[src/rtl/id_ex_pipe_reg.sv]
// ID/EX elastic stage register with optional skid slot.
// Falling-edge state, async active-low reset, flush squashes to bubbles.
module id_ex_pipe_reg #(
  parameter int unsigned CTRL_W = 9,
  parameter int unsigned PAYLOAD_W = 147,
  parameter logic [CTRL_W-1:0] BUBBLE_CTRL = '0,
  parameter bit SKID_EN = 1'b1,
  parameter int unsigned CNT_W = 16
) (
  input  logic                 clk_i,
  input  logic                 rst_ni,
  input  logic                 flush_i,
  input  logic                 in_valid_i,
  output logic                 in_ready_o,
  input  logic [CTRL_W-1:0]    in_ctrl_i,
  input  logic [PAYLOAD_W-1:0] in_data_i,
  output logic                 out_valid_o,
  input  logic                 out_ready_i,
  output logic [CTRL_W-1:0]    out_ctrl_o,
  output logic [PAYLOAD_W-1:0] out_data_o,
  output logic [1:0]           occupancy_o,
  output logic [CNT_W-1:0]     squash_cnt_o
);

  logic                 r_m_valid;
  logic [CTRL_W-1:0]    r_m_ctrl;
  logic [PAYLOAD_W-1:0] r_m_data;
  logic                 r_s_valid;
  logic [CTRL_W-1:0]    r_s_ctrl;
  logic [PAYLOAD_W-1:0] r_s_data;
  logic [CNT_W-1:0]     r_squash_cnt;

  logic                 w_accept;
  logic                 w_drain;
  logic                 w_m_valid_d;
  logic [CTRL_W-1:0]    w_m_ctrl_d;
  logic [PAYLOAD_W-1:0] w_m_data_d;
  logic                 w_s_valid_d;
  logic [CTRL_W-1:0]    w_s_ctrl_d;
  logic [PAYLOAD_W-1:0] w_s_data_d;
  logic [1:0]           w_squash;
  logic [CNT_W:0]       w_cnt_sum;
  logic [CNT_W-1:0]     w_cnt_d;

  // Ready: registered (skid full flag) or combinational pass-through.
  generate
    if (SKID_EN) begin : g_skid_rdy
      assign in_ready_o = ~r_s_valid;
    end else begin : g_flat_rdy
      assign in_ready_o = ~r_m_valid | out_ready_i;
    end
  endgenerate

  assign w_accept = in_valid_i & in_ready_o;
  assign w_drain  = r_m_valid & out_ready_i;

  assign out_valid_o  = r_m_valid;
  assign out_ctrl_o   = r_m_valid ? r_m_ctrl : BUBBLE_CTRL;
  assign out_data_o   = r_m_data;
  assign occupancy_o  = {1'b0, r_m_valid} + {1'b0, r_s_valid};
  assign squash_cnt_o = r_squash_cnt;

  // Entries lost to a flush: undrained M, held S, and a same-edge accept.
  assign w_squash = {1'b0, r_m_valid & ~w_drain}
                  + {1'b0, r_s_valid}
                  + {1'b0, w_accept};

  assign w_cnt_sum = {1'b0, r_squash_cnt}
                   + {{(CNT_W-1){1'b0}}, w_squash};

  // Saturating squash counter next value.
  always_comb begin
    w_cnt_d = r_squash_cnt;
    if (flush_i) begin
      w_cnt_d = w_cnt_sum[CNT_W] ? {CNT_W{1'b1}} : w_cnt_sum[CNT_W-1:0];
    end
  end

  // Slot next-state: flush wins, then drain/accept movement.
  always_comb begin
    w_m_valid_d = r_m_valid;
    w_m_ctrl_d  = r_m_ctrl;
    w_m_data_d  = r_m_data;
    w_s_valid_d = r_s_valid;
    w_s_ctrl_d  = r_s_ctrl;
    w_s_data_d  = r_s_data;
    if (flush_i) begin
      w_m_valid_d = 1'b0;
      w_s_valid_d = 1'b0;
    end else if (SKID_EN) begin
      unique case (1'b1)
        (w_drain & r_s_valid): begin
          w_m_valid_d = 1'b1;
          w_m_ctrl_d  = r_s_ctrl;
          w_m_data_d  = r_s_data;
          w_s_valid_d = 1'b0;
        end
        (w_drain & ~r_s_valid): begin
          w_m_valid_d = w_accept;
          if (w_accept) begin
            w_m_ctrl_d = in_ctrl_i;
            w_m_data_d = in_data_i;
          end
        end
        (~w_drain & r_m_valid): begin
          if (w_accept) begin
            w_s_valid_d = 1'b1;
            w_s_ctrl_d  = in_ctrl_i;
            w_s_data_d  = in_data_i;
          end
        end
        (~r_m_valid): begin
          if (w_accept) begin
            w_m_valid_d = 1'b1;
            w_m_ctrl_d  = in_ctrl_i;
            w_m_data_d  = in_data_i;
          end
        end
        default: begin
          w_m_valid_d = r_m_valid;
        end
      endcase
    end else begin
      if (w_accept) begin
        w_m_valid_d = 1'b1;
        w_m_ctrl_d  = in_ctrl_i;
        w_m_data_d  = in_data_i;
      end else if (w_drain) begin
        w_m_valid_d = 1'b0;
      end
    end
  end

  // Stage state on the falling edge; reset empties both slots.
  always_ff @(negedge clk_i or negedge rst_ni) begin
    if (!rst_ni) begin
      r_m_valid    <= 1'b0;
      r_m_ctrl     <= BUBBLE_CTRL;
      r_m_data     <= '0;
      r_s_valid    <= 1'b0;
      r_s_ctrl     <= BUBBLE_CTRL;
      r_s_data     <= '0;
      r_squash_cnt <= '0;
    end else begin
      r_m_valid    <= w_m_valid_d;
      r_m_ctrl     <= w_m_ctrl_d;
      r_m_data     <= w_m_data_d;
      r_s_valid    <= w_s_valid_d;
      r_s_ctrl     <= w_s_ctrl_d;
      r_s_data     <= w_s_data_d;
      r_squash_cnt <= w_cnt_d;
    end
  end

endmodule

[config.mk]
export PLATFORM = ihp-sg13g2
export DESIGN_NAME = id_ex_pipe_reg
export DESIGN_NICKNAME = d
export VERILOG_FILES = /design/src/rtl/id_ex_pipe_reg.sv
export SDC_FILE = /design/constraint.sdc
export NUM_CORES = 1
export LEC_CHECK = 0
export BUFFER_PORTS_ARGS = -buffer_cell sg13g2_buf_4
export CAP_MARGIN = 10
export CORE_UTILIZATION = 55
export CTS_CLUSTER_SIZE = 6
export DETAILED_ROUTE_END_ITERATION = 8
export PLACE_DENSITY = 0.79
export SLEW_MARGIN = 20
export SYNTH_ARGS = -nofsm -noshare
export SYNTH_HDL_FRONTEND = slang
export SYNTH_SLANG_ARGS = --single-unit
[constraint.sdc]
create_clock -name clk_i -period 1.6 [get_ports clk_i]
set_input_delay 0.08 -clock clk_i [delete_from_list [all_inputs] [get_ports clk_i]]
set_output_delay 0.08 -clock clk_i [all_outputs]
set_load 0.02 [all_outputs]
==> results of run 1 <==
==> layer usage <==
| metal | global-route usage (%) | vias up | wire (um) |
|---|---|---|---|
| Metal5 | 0 | - | 10 |
| Metal4 | 0.146 | 2 | 850 |
| Metal3 | 17.7 | 167 | 25300 |
| Metal2 | 29.7 | 4930 | 33200 |
| Metal1 | - | 5533 | - |
==> through the flow <==
stage	TNS, ns	hold slack (ns)	instances
floorplan	-22.32	0.298	963
global placement	-82.34	0.308	1432
detailed placement	-83.95	0.309	1432
CTS	-1.63	0.317	1830
global route	-2.48	0.321	1849
finish	-1.45	0.315	1849
==> worst max-delay path, stage by stage, from the launching register on <==
cell and delay, ns:
sg13g2_dfrbpq_2 0.20, sg13g2_buf_8 0.09, sg13g2_buf_2 0.08, sg13g2_buf_8 0.08
sg13g2_buf_16 0.07
==> path summary, 6_finish.rpt <==
kind	start	end	slack, ns	depth (start not counted)
worst min-delay path	r_s_data[92]	r_s_data[92]	0.31	1
min in group asynchronous	rst_ni	out_data_o[141]	0.80	1
worst max register to register	out_valid_o	squash_cnt_o[12]	0.16	9
max in group asynchronous	rst_ni	out_data_o[101]	0.33	3
worst max-delay path	out_valid_o	out_valid_o	-0.15	4
worst min register to register	r_s_data[92]	r_s_data[92]	0.31	1
==> power groups by stage <==
| stage | Clock, mW | Combinational (mW) | Sequential [mW] |
|---|---|---|---|
| 6_report | 10.1 | 4.75 | 14.9 |
| 5_1_grt | 10.8 | 5.02 | 15.1 |
| 4_1_cts | 10.0 | 4.59 | 14.8 |
| 3_5_place_dp | 0.883 | 4.49 | 14.9 |
| 3_3_place_gp | 0.883 | 4.40 | 14.8 |
| 2_1_floorplan | 0.883 | 1.87 | 15.1 |
==> state kept, by name, summed over array words and instances, names as in the netlist <==
name and count:
out_valid_o 1, r_s_ctrl 9, squash_cnt_o 16, r_m_ctrl 9, r_s_data 147, out_data_o 147, r_s_valid 1
==> repair_timing <==
action,CTS,global route
hold endpoints to repair,0,0
setup endpoints to repair,31,98
pin swaps,0,4
gates resized for setup,38,78
hold buffers,0,0
setup buffers,4,20
==> cells in the final DEF (no fill, tap or decap), types with 2 or more instances in the layout <==
cell | synthesis | final
sg13g2_or3_1 | 2 | 2
sg13g2_o21ai_1 | 8 | 8
sg13g2_buf_8 | 29 | 102
sg13g2_a21oi_1 | 9 | 7
sg13g2_or2_1 | 3 | 3
sg13g2_and4_1 | 4 | 4
sg13g2_buf_16 | 1 | 67
sg13g2_buf_2 | 23 | 47
sg13g2_buf_1 | 6 | 84
sg13g2_nand2b_1 | 3 | 3
sg13g2_dfrbpq_2 | 0 | 67
sg13g2_and2_1 | 17 | 15
sg13g2_a21oi_2 | 0 | 2
sg13g2_nand2_1 | 16 | 16
sg13g2_mux2_1 | 472 | 472
sg13g2_and2_2 | 0 | 2
sg13g2_inv_1 | 7 | 335
sg13g2_buf_4 | 3 | 319
sg13g2_nor2_1 | 3 | 3
sg13g2_nand4_1 | 7 | 7
sg13g2_nand3_1 | 8 | 8
sg13g2_xnor2_1 | 4 | 4
sg13g2_dfrbpq_1 | 330 | 263
sg13g2_nor3_2 | 1 | 2
==> final cells by class <==
type	instances	share of cell area [%]
timing repair buffer	554	21.6
sequential	330	42.1
inverter	6	0.0890
clock inverter	330	4.64
multi-input combinational	564	24.5
clock buffer	65	7.11
==> kinds of logic after synthesis <==
group / Yosys count / synth area share, %
and+or+nand+nor: 67 / 2.39
xor gates and xnor gates: 5 / 0.272
AOI/OAI and AO/OA: 20 / 0.720
DFF: 330 / 60.6
buffers and inverters: 69 / 3.98
muxes: 472 / 32.1
==> reports/summary.txt, run 1 <==
========================================================================================================
Sequential power share                                                                             50.1%
Layout net count                                                                                    2011
Failing checks                                                                              negative setup slack
Internal power component                                                                         23.0 mW
Cell row count                                                                                        57
Weighted congestion reported at the end of routability-driven placement                            0.567
Mapped Area                                                                                  26700 sq um
Die Area                                                                                     65200 sq um
YS warnings                                                                                            1
Cell area after layout                                                                       38700 sq um
Initial DRT Pass Iterations                                                                            4
Global-route usage over all layers                                                                 11.6%
Number of pins with negative max-slew slack in the final report                                        0
Share of synthesized area occupied by flip-flops and latches                                       60.6%
Vias in the first global route                                                                     11.4k
Category of the worst setup path launch point                                                  flip-flop
Post-CTS clock slew at the launch and capture registers of the worst setup and hold paths        0.03 ns
Total placed instance area                                                                   33500 sq um
Io pins                                                                                              337
Proportion of total power due to net switching                                                     22.7%
Die Width                                                                                         255 um
Signed area change from the synthesized netlist to the final layout                                45.0%
CTS Sinks                                                                                            330
Path category of the worst min-delay check                                                  flip-flop to flip-flop
Antenna violations before repair                                                                       0
Total via count after detailed routing                                                             10.6k
Synthesized net count                                                                               1124
H-tree lvl count                                                                                       3
Top area cells in the synthesized netlist                                                   sg13g2_dfrbpq_1, sg13g2_mux2_1, sg13g2_buf_8
Max-cap viol count                                                                                     0
Utilization after layout                                                                           81.7%
Cts bufs inserted                                                                                     64
Fraction of final layout cells sized beyond drive strength 1                                       33.0%
RSZ-0062 raised after global routing                                                                 yes
Gate power share                                                                                   15.9%
Number of flip-flops and latches in the synthesized netlist                                          330
Inserted tap cell count                                                                                0
Endpoints failing setup                                                                               16
Total power per unit cell area                                                               770 nW/um^2
Clock tree from TritonCTS                                                                          built
Post-synth top cells                                                                        sg13g2_mux2_1, sg13g2_dfrbpq_1, sg13g2_buf_8, sg13g2_buf_2, sg13g2_and2_1
Die height                                                                                        255 um
Count of different cell masters after synthesis                                                       28
Latest clock arrival within the worst-skew pair                                                  0.36 ns
Peak supply drop                                                                                 8.65 mV
Number of max-fanout violations in the final report                                                    0
Clock skew after layout                                                                        0.0196 ns
Storage element area                                                                         16300 sq um
Leftover overflow at the end of global routing                                                         0
Status                                                                                      finished with violations
Most used standard cell by instance count after synthesis                                   sg13g2_mux2_1
Maximum root-to-sink buffer count                                                                      3
Final critical-path setup slack                                                                -0.151 ns
Per-cell routed wire length                                                                      32.1 um
Type of element capturing the critical path                                                   output pin
Wire length of the first global-routing pass                                                    87800 um
DR DRC count                                                                                           0
Root Driver                                                                                 sg13g2_buf_8
Cell count after synthesis                                                                           963
Worst-Margin Slew                                                                               0.277 ns
Net Switching                                                                                    6.78 mW
Data arrival time of the critical path                                                           1.67 ns
Starting density of the core                                                                       56.4%
Detail Route Antenna Nets                                                                              0
Number of antenna repair diodes                                                                        0
Share of the synthesized area in the top cell type                                                 60.6%
Synth Flop Type                                                                             sg13g2_dfrbpq_1
Final Total Pwr                                                                                  29.8 mW
Fill cell total of the finished layout                                                              1437
Data required, critical path                                                                     1.52 ns
Startpoint-to-endpoint class of the critical path                                           flip-flop to output pin
Detailed-route vias per instance                                                                    5.75
Number of hold violations in the final report                                                          0
Detailed Place HPWL                                                                             41500 um
Starting DRT DRC Count                                                                               439
Port Buffer Count                                                                                    336
Detailed Route WL                                                                               59300 um
Footprint of the multi-input gates                                                            9490 sq um
Max Fanout on Critical Path                                                                            6
Static Leak                                                                                       998 nW
Largest net degree at the start of global routing                                                      9
Post-synth top area cell                                                                    sg13g2_dfrbpq_1
Area of the placeable core                                                                   47400 sq um
Relative contribution of the clock network to total power                                          34.0%
Mean post-synth cell area                                                                     27.7 sq um
Slew headroom                                                                                      89.0%
Placement Setup Slack                                                                          -0.364 ns
========================================================================================================
Power figures use the tool's default switching activity.
==> inputs of run 2 (changes only) <==
- ABC_AREA: default -> 1
- ABC_CLOCK_PERIOD_IN_PS: default -> 1600
- REMOVE_ABC_BUFFERS: default -> 1
==> run 2 against run 1 <==
The run still ends with negative setup slack unresolved. Cell area grew 15%. Sequential share of layout area shrank 5.6 points. Via count grew 76%. Wire length grew 77%. Critical path depth grew 7. Clock skew grew 0.031 ns. Final cell count grew 42%. First-iteration DRC count grew to 5.5 times the previous value. Combinational power grew 19%. Synthesized cell count grew 72%. Clock-buffer cell count is the same. Core utilization grew 13 points. Critical endpoint is now squash_cnt_o[12]. Highest routed layer unchanged.
==> reports/summary.txt, run 2 <==
========================================================================================================
Detailed Place HPWL                                                                             46300 um
Most common cell after layout, fill and taps aside                                          sg13g2_inv_1
Total via count after detailed routing                                                             18.7k
Clock tree from TritonCTS                                                                          built
Relative contribution of the clock network to total power                                          35.6%
Hold-fix buffers at CTS                                                                                0
Endpoints failing setup                                                                              289
CTS Sinks                                                                                            330
Clock skew after layout                                                                        0.0505 ns
Share of the synthesized area in the top cell type                                                 60.7%
Final Total Pwr                                                                                  31.3 mW
Type of element capturing the critical path                                                    flip-flop
Gate power share                                                                                   17.9%
Vias in the first global route                                                                     15.1k
Inserted tap cell count                                                                                0
Detailed Route WL                                                                              105000 um
Category of the worst setup path launch point                                                 input port
Largest stage delay on the critical path                                                         0.21 ns
Leading cell types in the layout, fill and taps excluded                                    sg13g2_inv_1, sg13g2_buf_4, sg13g2_o21ai_1
Peak supply drop                                                                                 30.8 mV
Detailed-route vias per instance                                                                    7.10
Slew headroom                                                                                      87.8%
Status                                                                                      finished with violations
Die Width                                                                                         255 um
Max-cap viol count                                                                                     0
Largest net degree at the start of global routing                                                      9
Weighted congestion reported at the end of routability-driven placement                            0.578
Antenna violations before repair                                                                       0
Path category of the worst min-delay check                                                  flip-flop to flip-flop
Root Driver                                                                                 sg13g2_buf_8
Sequence of cells on the critical path                                                      buf_16, nand2b_2, buf_2, nand2_2, nand3_1, o21ai_1, nand3_1, nor3_2, buf_1, xnor2_1, nand2_1
Internal power component                                                                         22.3 mW
Die Area                                                                                     65000 sq um
Global-route usage over all layers                                                                 14.6%
Worst hold margin                                                                               0.292 ns
Wire length of the first global-routing pass                                                   112000 um
H-tree lvl count                                                                                       3
DR DRC count                                                                                           0
Die height                                                                                        255 um
Most Frequent Cell on Critical Path                                                         sg13g2_nand3_1
Static Leak                                                                                       829 nW
Mean post-synth cell area                                                                     16.1 sq um
RSZ-0062 raised after global routing                                                                 yes
Sum of buffers and inverters on the critical path                                                      3
Maximum root-to-sink buffer count                                                                      3
Mapped Area                                                                                  26600 sq um
Startpoint-to-endpoint class of the critical path                                           input port to flip-flop
Fraction of final layout cells sized beyond drive strength 1                                       39.7%
Signed area change from the synthesized netlist to the final layout                                67.9%
Worst-Margin Slew                                                                               0.305 ns
Post-synth top cells                                                                        sg13g2_nand2_1, sg13g2_dfrbpq_1, sg13g2_o21ai_1, sg13g2_inv_1
Count of different cell masters after synthesis                                                       27
Starting DRT DRC Count                                                                              2434
Data required, critical path                                                                     1.06 ns
Initial DRT Pass Iterations                                                                            5
Starting density of the core                                                                       56.3%
Io pins                                                                                              337
Cts bufs inserted                                                                                     64
Port Buffer Count                                                                                    336
Net Switching                                                                                    9.02 mW
Detail Route Antenna Nets                                                                              0
Layout net count                                                                                    2795
Latest clock arrival within the worst-skew pair                                                  0.40 ns
Proportion of total power due to net switching                                                     28.8%
Cell row count                                                                                        57
Number of pins with negative max-slew slack in the final report                                        0
Area of the placeable core                                                                   47300 sq um
Reg2Reg Setup Slack                                                                             -0.27 ns
Number of hold violations in the final report                                                          0
Number of flip-flops and latches in the synthesized netlist                                          330
Max Fanout on Critical Path                                                                            4
Standard cell with the maximum stage delay on the critical path                             sg13g2_nor3_2
Total power per unit cell area                                                               701 nW/um^2
Per-cell routed wire length                                                                      40.0 um
Failing checks                                                                              negative setup slack
Most used standard cell by instance count after synthesis                                   sg13g2_nand2_1
Placement Setup Slack                                                                          -0.574 ns
Post-synth top area cell                                                                    sg13g2_dfrbpq_1
Share of synthesized area occupied by flip-flops and latches                                       60.7%
Cell count after synthesis                                                                          1654
Number of max-fanout violations in the final report                                                    0
Synth Flop Type                                                                             sg13g2_dfrbpq_1
YS warnings                                                                                            1
Post-CTS clock slew at the launch and capture registers of the worst setup and hold paths        0.06 ns
Data arrival time of the critical path                                                           1.43 ns
CP top delay family                                                                         simple AND/OR/NAND/NOR gates
Number of antenna repair diodes                                                                        0
Final critical-path setup slack                                                                -0.375 ns
Leftover overflow at the end of global routing                                                         0
Sequential power share                                                                             46.5%
Top area cells in the synthesized netlist                                                   sg13g2_dfrbpq_1, sg13g2_o21ai_1, sg13g2_nand2_1
========================================================================================================
==> run 2: cell types whose count changed after synthesis, moves of 6 or more <==
cell | previous run | this run
sg13g2_buf_8 | 29 | 1
sg13g2_nand2_1 | 16 | 336
sg13g2_nor2_1 | 3 | 167
sg13g2_nand2_2 | 0 | 6
sg13g2_and2_1 | 17 | 1
sg13g2_mux2_1 | 472 | 0
sg13g2_buf_2 | 23 | 31
sg13g2_o21ai_1 | 8 | 321
sg13g2_inv_1 | 7 | 182
sg13g2_a21oi_1 | 9 | 167
sg13g2_buf_1 | 6 | 76
==> run 2: final timing paths <==
check,from,cells past startpoint,to
setup / recovery,out_ready_i,11,squash_cnt_o[12]
hold / removal,r_s_data[134],2,r_s_data[134]
setup reg to reg,r_s_valid,14,squash_cnt_o[12]
hold reg to reg,r_s_data[134],2,r_s_data[134]
max in group asynchronous,rst_ni,3,r_s_data[84]
min in group asynchronous,rst_ni,1,r_s_data[29]
==> run 2: what timing repair did <==
action | 4_1_cts | 5_1_grt
resized for setup | 170 | 592
pin swaps | 21 | 55
endpoints found under the setup margin | 249 | 385
setup buffers | 34 | 63
==> run 2: cell type report <==
| class | instances | area, sq um |
|---|---|---|
| Clock buffer | 65 | 2750 |
| Inverter | 184 | 1050 |
| Multi-Input combinational cell | 1029 | 9790 |
| Sequential cell | 330 | 16300 |
| Fill cell | 705 | 2550 |
| Timing Repair Buffer | 695 | 13000 |
| Clock inverter | 330 | 1800 |
==> run 2: power by group through the flow <==
| stage | sequential, mW | clock, mW | combinational, mW |
|---|---|---|---|
| 3_5_place_dp | 14.2 | 0.883 | 3.89 |
| 6_report | 14.6 | 11.1 | 5.63 |
| 5_1_grt | 14.6 | 11.7 | 5.88 |
| 3_3_place_gp | 14.2 | 0.883 | 3.75 |
| 4_1_cts | 14.2 | 10.0 | 4.21 |
| 2_1_floorplan | 14.5 | 0.883 | 1.60 |
==> run 2: layer usage <==
| metal | GRT usage (%) | share of wire (%) | vias to the layer above | wire length, um |
|---|---|---|---|---|
| Metal1 | - | - | 7551 | - |
| Metal2 | 39.5 | 48 | 9116 | 50400 |
| Metal3 | 20.0 | 36 | 1982 | 38200 |
| Metal4 | 0.885 | 16 | 44 | 16400 |
| Metal5 | 0.0426 | 0.23 | - | 243 |
==> run 2: logic make-up (layout without fill, tap and decap cells) <==
kind of cell,Yosys count,count (layout),share of synthesized area (%)
AND/OR/NAND/NOR,531,531,14.8
AO/OA/AOI/OAI,490,490,16.7
flip-flops,330,330,60.7
buffers and inverters,295,1274,7.30
XOR/XNOR,8,8,0.436
==> run 2: worst register-to-register path, stage delays in order, from the launching register on <==
cell and delay (ns):
sg13g2_dfrbpq_2 0.21, sg13g2_buf_1 0.10, sg13g2_buf_8 0.09, sg13g2_buf_1 0.13, sg13g2_nand2_1 0.14, sg13g2_inv_1 0.10
sg13g2_a21oi_2 0.06, sg13g2_nor2_2 0.09, sg13g2_inv_1 0.05, sg13g2_o21ai_1 0.06, sg13g2_nand3_1 0.17, sg13g2_nor3_2 0.22
sg13g2_buf_1 0.14, sg13g2_xnor2_1 0.11, sg13g2_nand2_1 0.10
==> run 2: stage by stage <==
stage	instances	utilization [%]	setup TNS (ns)	area, sq um
detailed placement	2152	71.7	-126.04	33900
global route	2633	94.6	-33.66	44700
global placement	2149	71.7	-116.37	33900
CTS	2579	83.9	-2.94	39600
floorplan	1544	-	-2327.52	25700
finish	2633	94.6	-28.62	44700
